File: src/rtl/treemux_rr_arbiter.sv
// Round-robin, packet-locking arbiter for one treemux output channel.
// Grants one requester until its last flit is accepted; output is registered.
module treemux_rr_arbiter #(
    parameter int WIDTH = 72,
    parameter int N     = 4,
    parameter int IDW   = $clog2(N)
) (
    input  logic             CLK,
    input  logic             RST,
    input  logic [WIDTH-1:0] in_data [N-1:0],
    input  logic [N-1:0]     in_valid,
    input  logic [N-1:0]     in_last,
    output logic [N-1:0]     in_ready,
    output logic [WIDTH-1:0] out_data,
    output logic             out_valid,
    output logic             out_last,
    input  logic             out_ready,
    output logic [IDW-1:0]   grant_id,
    output logic             busy
);

    typedef enum logic {
        IDLE,
        LOCKED
    } state_t;

    state_t         state;
    logic [IDW-1:0] rr_ptr;
    logic [IDW-1:0] own;

    logic           can_load;
    logic           found;
    logic [IDW-1:0] win;
    logic [IDW-1:0] sel;
    logic [IDW:0]   scan;
    logic           xfer;
    logic [IDW-1:0] sel_next;

    assign can_load = !out_valid || out_ready;

    // First valid requester at or after rr_ptr, wrapping modulo N.
    always_comb begin
        // NOTE: every combinational output gets a default first so no path leaves it unassigned (no latch).
        found = 1'b0;
        win   = '0;
        scan  = '0;
        for (int o = 0; o < N; o++) begin
            scan = {1'b0, rr_ptr} + (IDW + 1)'(o);
            if (scan >= (IDW + 1)'(N)) begin
                scan = scan - (IDW + 1)'(N);
            end
            if (!found && in_valid[scan[IDW-1:0]]) begin
                found = 1'b1;
                win   = scan[IDW-1:0];
            end
        end
    end

    always_comb begin
        in_ready = '0;
        sel      = (state == LOCKED) ? own : win;
        if (!RST && can_load && (state == LOCKED || found)) begin
            in_ready[sel] = 1'b1;
        end
    end

    assign xfer     = in_valid[sel] && in_ready[sel];
    assign sel_next = (sel == IDW'(N - 1)) ? '0 : sel + IDW'(1);
    assign busy     = (state == LOCKED) || out_valid;

    always_ff @(posedge CLK) begin
        if (RST) begin
            state     <= IDLE;
            rr_ptr    <= '0;
            own       <= '0;
            out_data  <= '0;
            out_valid <= 1'b0;
            out_last  <= 1'b0;
            grant_id  <= '0;
        end else begin
            // NOTE: sequential state uses non-blocking assignments so every register samples pre-edge values.
            if (xfer) begin
                out_data  <= in_data[sel];
                out_last  <= in_last[sel];
                out_valid <= 1'b1;
                grant_id  <= sel;
                if (in_last[sel]) begin
                    state  <= IDLE;
                    rr_ptr <= sel_next;
                end else begin
                    state <= LOCKED;
                    own   <= sel;
                end
            end else if (out_ready) begin
                out_valid <= 1'b0;
            end
        end
    end

endmodule

File: config.mk
export PLATFORM = asap7
export DESIGN_NAME = treemux_rr_arbiter
export DESIGN_NICKNAME = d
export VERILOG_FILES = /design/src/rtl/treemux_rr_arbiter.sv
export SDC_FILE = /design/constraint.sdc
export NUM_CORES = 1
export LEC_CHECK = 0
export ABC_AREA = 1
export BUFFER_PORTS_ARGS = -buffer_cell BUFx2_ASAP7_75t_R
export CAP_MARGIN = 20
export CORE_ASPECT_RATIO = 0.75
export CORE_UTILIZATION = 50
export CORNER = WC
export CTS_CLUSTER_SIZE = 16
export DETAILED_ROUTE_END_ITERATION = 8
export GPL_ROUTABILITY_DRIVEN = 1
export PLACE_DENSITY = 0.94
export SLEW_MARGIN = 40
export SYNTH_ARGS = -nofsm -noshare
export SYNTH_HDL_FRONTEND = slang
export SYNTH_SLANG_ARGS = --single-unit
File: constraint.sdc
# times in ps, capacitances in fF
create_clock -name CLK -period 1650 [get_ports CLK]
set_input_delay 330 -clock CLK [delete_from_list [all_inputs] [get_ports CLK]]
set_output_delay 330 -clock CLK [all_outputs]
set_load 2 [all_outputs]
==> results.py, run 1 <==
metrics = {
    "global_routing": {
        "grt_max_degree": 94,
        "grt_overflow_total": 0,
        "grt_use_total_pct": 12.8,
        "grt_first_pass_wirelength_um": 4470,
        "grt_pass1_vias": 9198,
    },
    "sta": {
        "hold_viol": 0,
        "report.final.setup_viol": 0,
        "rsz0062_at_grt": "false",
        "period_needed_ps": 1087,
        "slew_violations": 0,
        "worstMarginPinSlew_ps": 189,
        "clock_skew_ps": 8.33,
        "fin_tns_setup_ps": 0,
        "slew_headroom_pct": 40.9,
        "fmax_mhz": 920,
        "period_share_pct": 65.9,
    },
    "drt": {
        "dr_wl_m3_um": 1240,
        "ant_nets": 0,
        "drt_iter0_drc": 150,
        "firstDrtPassIters": 6,
        "via_per_inst": 6.69,
        "wl_per_cell_um": 2.09,
        "wirelength_um": 2920,
        "routed-via-count": 9353,
        "drt-m2-wl_um": 928,
        "m4_length_um": 528,
        "drc": 0,
    },
    "logic_synthesis": {
        "syn_nets": 1246,
        "synth.distinct_cells": 26,
        "syn-cell-area_um2": 104,
        "ys_seq_elements": 81,
        "synthCells": 947,
        "yosysWarnings": 1,
        "postSynthAreaPerCell_um2": 0.110,
        "seq_area_frac_synth_pct": 22.7,
    },
    "critical_path": {
        "worstPathRequired_ps": 1320,
        "arrival_ps": 757,
        "end_kind": "output pin",
        "crit_path_max_fanout": 5,
        "worstSetupPathType": "input port to output pin",
        "start_kind": "input port",
    },
    "clock_network": {
        "numCtsBuffers": 9,
        "ctsHoldBuffers": 0,
        "clock_sinks": 81,
        "cts_setup_buffers": 0,
        "ctsResizeCount": 0,
        "clock_latency_ps": 97,
        "cts_tree": "built",
        "cts-root-buf": "BUFx4",
        "clk_pin_slew_ps": 44,
        "clock_path_buffers": 2,
        "h-tree-depth": 3,
    },
    "die": {
        "ios": 380,
        "core_um2": 207,
        "die_x_um": 18.7,
        "start_util_pct": 50.4,
        "die_y_um": 14.5,
        "rows": 46,
        "die_area_um2": 271,
    },
    "placement": {
        "place_congestion": 0.596,
        "port_buffers": 379,
        "dp_hpwl_um": 2370,
    },
    "cells_and_area": {
        "drive_gt1_share_pct": 36.2,
        "final_common_cell": "BUFx2",
        "area_growth_pct": 29.7,
        "layout_common_cells": "BUFx2, NAND2x1, NOR2x1, AO21x1, INVx1",
        "fillers": 1057,
        "seqCellArea_um2": 23.6,
        "diodes": 0,
        "multi_input_area_um2": 68.8,
        "final_nets": 1601,
    },
    "run": {
        "drv_cap": 0,
    },
    "status": {
        "status": "finished clean",
    },
    "worst_hold_path": {
        "min_path_type": "register to register",
    },
}
-- layout make-up --
| cell class | instances | share of cell area (%) |
|---|---|---|
| clock buffers | 11 | 1.09 |
| clock inverters | 5 | 0.539 |
| inverters | 98 | 3.18 |
| multi-input cells | 699 | 50.9 |
| flip-flops and latches | 81 | 17.5 |
| well taps | 92 | 1.98 |
| repair buffers | 413 | 24.8 |
-- worst paths after layout --
kind	startpoint	end	slack [ps]	depth (start not counted)
max	in_valid[2]	in_ready[2]	563	13
min	grant_id[1]$_SDFFE_PP0P_	grant_id[1]$_SDFFE_PP0P_	94	1
max reg2reg	rr_ptr[0]$_SDFFE_PP0P_	state$_SDFFE_PP0P_	672	19
min reg2reg	grant_id[1]$_SDFFE_PP0P_	grant_id[1]$_SDFFE_PP0P_	94	1
-- through the flow --
step	instance area, um^2	cells	worst slack (ps)	hold slack [ps]	util (%)
5_1_grt	135	1399	547	97.9	65.4
4_1_cts	133	1391	564	92.2	64.4
6_report	135	1399	563	93.8	65.4
3_3_place_gp	128	1360	484	93.1	62.1
2_1_floorplan	104	947	623	84.8	-
3_5_place_dp	131	1375	546	89.7	63.3
-- flip-flops by register name, indices dropped and copies added, names as in the netlist --
signal / cells
own: 2
grant_id: 2
out_valid: 1
rr_ptr: 2
out_last: 1
state: 1
out_data: 72
-- layer usage --
metal	vias up	global-route usage [%]
M7	-	0
M2	4564	27.2
M6	0	0
M1	3736	-
M5	2	5.20
M4	240	7.65
M3	811	23.2
-- cell usage after synthesis (all sizes together) --
| library cell | number | area (um^2) |
|---|---|---|
| NAND2 | 242 | 21.2 |
| NOR2 | 179 | 16.9 |
| AO21 | 147 | 13.1 |
| INV | 98 | 4.30 |
| DFFHQN | 81 | 23.6 |
| AOI22 | 72 | 10.5 |
| BUF | 69 | 7.49 |
| AOI21 | 19 | 2.22 |
| OAI21 | 19 | 2.22 |
| AND3 | 8 | 0.700 |
| NAND3 | 4 | 0.642 |
| NOR3 | 2 | 0.321 |
| XOR2 | 2 | 0.321 |
| AOI211 | 1 | 0.175 |
| OA21 | 1 | 0.102 |
| OAI22 | 1 | 0.146 |
| OR3 | 1 | 0.0875 |
| XNOR2 | 1 | 0.160 |
-- kinds of logic after synthesis --
logic type / count (synthesis) / synth area share (%)
buffers and inverters: 167 / 11.3
flip-flops: 81 / 22.7
AND/OR/NAND/NOR: 436 / 38.3
AO/OA/AOI/OAI: 260 / 27.3
XOR/XNOR: 3 / 0.462
-- critical path, cell delays in order --
cell	delay, ps
BUFx2	36
NAND2x1	37
INVx1	35
NOR2x1	23
NAND2x1	25
NOR2x1	27
AOI21x1	23
INVx1	20
NOR2x1	19
AOI21x1	48
BUFx3	55
AND3x1	42
BUFx2	34
Power of run 1 is not shown: default switching activity piles up to over one toggle a cycle in this logic, so the estimate is an artifact.
==> run 2: changes to the inputs <==
clock period = 1030 ps   (was 1650 ps; I/O delays follow)
==> results.py, run 2 (synthesis gave the netlist of run 1 again) <==
metrics = {
    "die": {
        "die_y_um": 14.5,
        "die_x_um": 18.7,
        "ios": 380,
        "core_um2": 207,
        "rows": 46,
        "start_util_pct": 50.4,
        "die_area_um2": 271,
    },
    "placement": {
        "port_buffers": 379,
        "place_congestion": 0.621,
        "dp_hpwl_um": 2300,
    },
    "critical_path": {
        "slowest_stage": "DFFHQNx1",
        "arrival_ps": 708,
        "start_kind": "register",
        "path_common_cell": "NOR2x1",
        "worst_path_largest_cell_delay_ps": 140,
        "worstSetupPathType": "register to output pin",
        "crit_path_max_fanout": 8,
        "crit_chain": "BUFx2 > NAND2x1 > INVx1 > NOR2x1 > NAND2x1 > NOR2x1 > AOI21x1 > INVx1 > NOR2x1 > AOI21x1 > BUFx3 > AND3x1 > BUFx2",
        "worstPathRequired_ps": 824,
        "end_kind": "output pin",
    },
    "sta": {
        "hold_slack_ps": 94.7,
        "slew_headroom_pct": 41.9,
        "fmax_mhz": 1090,
        "rsz0062_at_grt": "false",
        "worstMarginPinSlew_ps": 186,
        "fin_tns_setup_ps": 0,
        "report.final.setup_viol": 0,
        "period_share_pct": 88.8,
        "hold_viol": 0,
        "slew_violations": 0,
        "clock_skew_ps": 7.07,
        "period_needed_ps": 914,
    },
    "drt": {
        "firstDrtPassIters": 3,
        "routed-via-count": 9365,
        "drc": 0,
        "via_per_inst": 6.72,
        "drt_iter0_drc": 163,
        "wirelength_um": 2820,
        "ant_nets": 0,
        "wl_per_cell_um": 2.02,
    },
    "global_routing": {
        "grt_max_degree": 79,
        "grt_first_pass_wirelength_um": 4260,
        "grt_pass1_vias": 8919,
        "grt_overflow_total": 0,
        "grt_use_total_pct": 12.2,
    },
    "clock_network": {
        "cts_tree": "built",
        "clock_latency_ps": 96,
        "clock_sinks": 81,
        "cts_setup_buffers": 0,
        "ctsHoldBuffers": 0,
        "h-tree-depth": 3,
        "ctsResizeCount": 0,
        "clock_path_buffers": 2,
        "numCtsBuffers": 9,
        "clk_pin_slew_ps": 42,
        "cts-root-buf": "BUFx4",
    },
    "cells_and_area": {
        "layout_common_cells": "BUFx2, NAND2x1, NOR2x1, AO21x1, INVx1",
        "drive_gt1_share_pct": 35.9,
        "final_common_cell": "BUFx2",
        "area_growth_pct": 29.3,
        "diodes": 0,
        "largest_register_ffs": 72,
        "final_nets": 1596,
        "regMostFlops": "out_data",
    },
    "status": {
        "status": "finished clean",
    },
    "worst_hold_path": {
        "min_path_type": "register to register",
    },
    "run": {
        "drv_cap": 0,
    },
}
-- run 2: cell types whose count changed in the layout (fill, tap and decap cells not counted), moves of 2 or more --
cell,change
INVx6,-2
BUFx16f,-2
BUFx6f,-2
BUFx3,-2
BUFx24,+2
BUFx2,+2
BUFx5,+2
-- run 2: final timing paths --
kind / end / start / slack, ps / depth (start not counted)
worst min-delay path: grant_id[1]$_SDFFE_PP0P_ / grant_id[1]$_SDFFE_PP0P_ / 95 / 1
worst max register to register: out_data[20]$_SDFFE_PP0P_ / rr_ptr[0]$_SDFFE_PP0P_ / 167 / 18
worst min register to register: grant_id[1]$_SDFFE_PP0P_ / grant_id[1]$_SDFFE_PP0P_ / 95 / 1
worst max-delay path: in_ready[2] / rr_ptr[0]$_SDFFE_PP0P_ / 116 / 13
-- run 2: layer usage --
| layer | wire [um] | GRT usage (%) | vias up | share of wire, % |
|---|---|---|---|---|
| M2 | 919 | 26.3 | 4615 | 33 |
| M7 | 0 | 0 | - | 0 |
| M5 | 210 | 4.90 | 0 | 7.5 |
| M3 | 1200 | 22.1 | 804 | 43 |
| M4 | 482 | 6.87 | 220 | 17 |
| M1 | - | - | 3726 | - |
| M6 | 0 | 0 | 0 | 0 |
-- run 2: layout make-up --
cell class | count | area, um^2
clock buffers | 13 | 2.35
flip-flops and latches | 81 | 23.6
well taps | 92 | 2.68
repair buffers | 408 | 32.2
multi-input cells | 699 | 68.8
fillers | 1064 | 71.9
clock inverters | 3 | 0.744
inverters | 98 | 4.30
-- run 2: worst max-delay path: cells and delay by family, from the launching register on --
family / cells / cell delay [ps]
compound gates: 2 / 72
buf+inv: 5 / 214
simple gates: 6 / 181
flops: 1 / 140
-- run 2: metrics by stage --
step / setup slack, ps / std cells / cell area (um^2) / utilization [%]
6_report: 116 / 1394 / 135 / 65.2
3_5_place_dp: 167 / 1367 / 129 / 62.6
5_1_grt: 86.5 / 1394 / 135 / 65.2
3_3_place_gp: 176 / 1365 / 129 / 62.3
2_1_floorplan: 251 / 947 / 104 / -
4_1_cts: 97.0 / 1383 / 133 / 64.1
Power of run 2 is left out for the same reason.
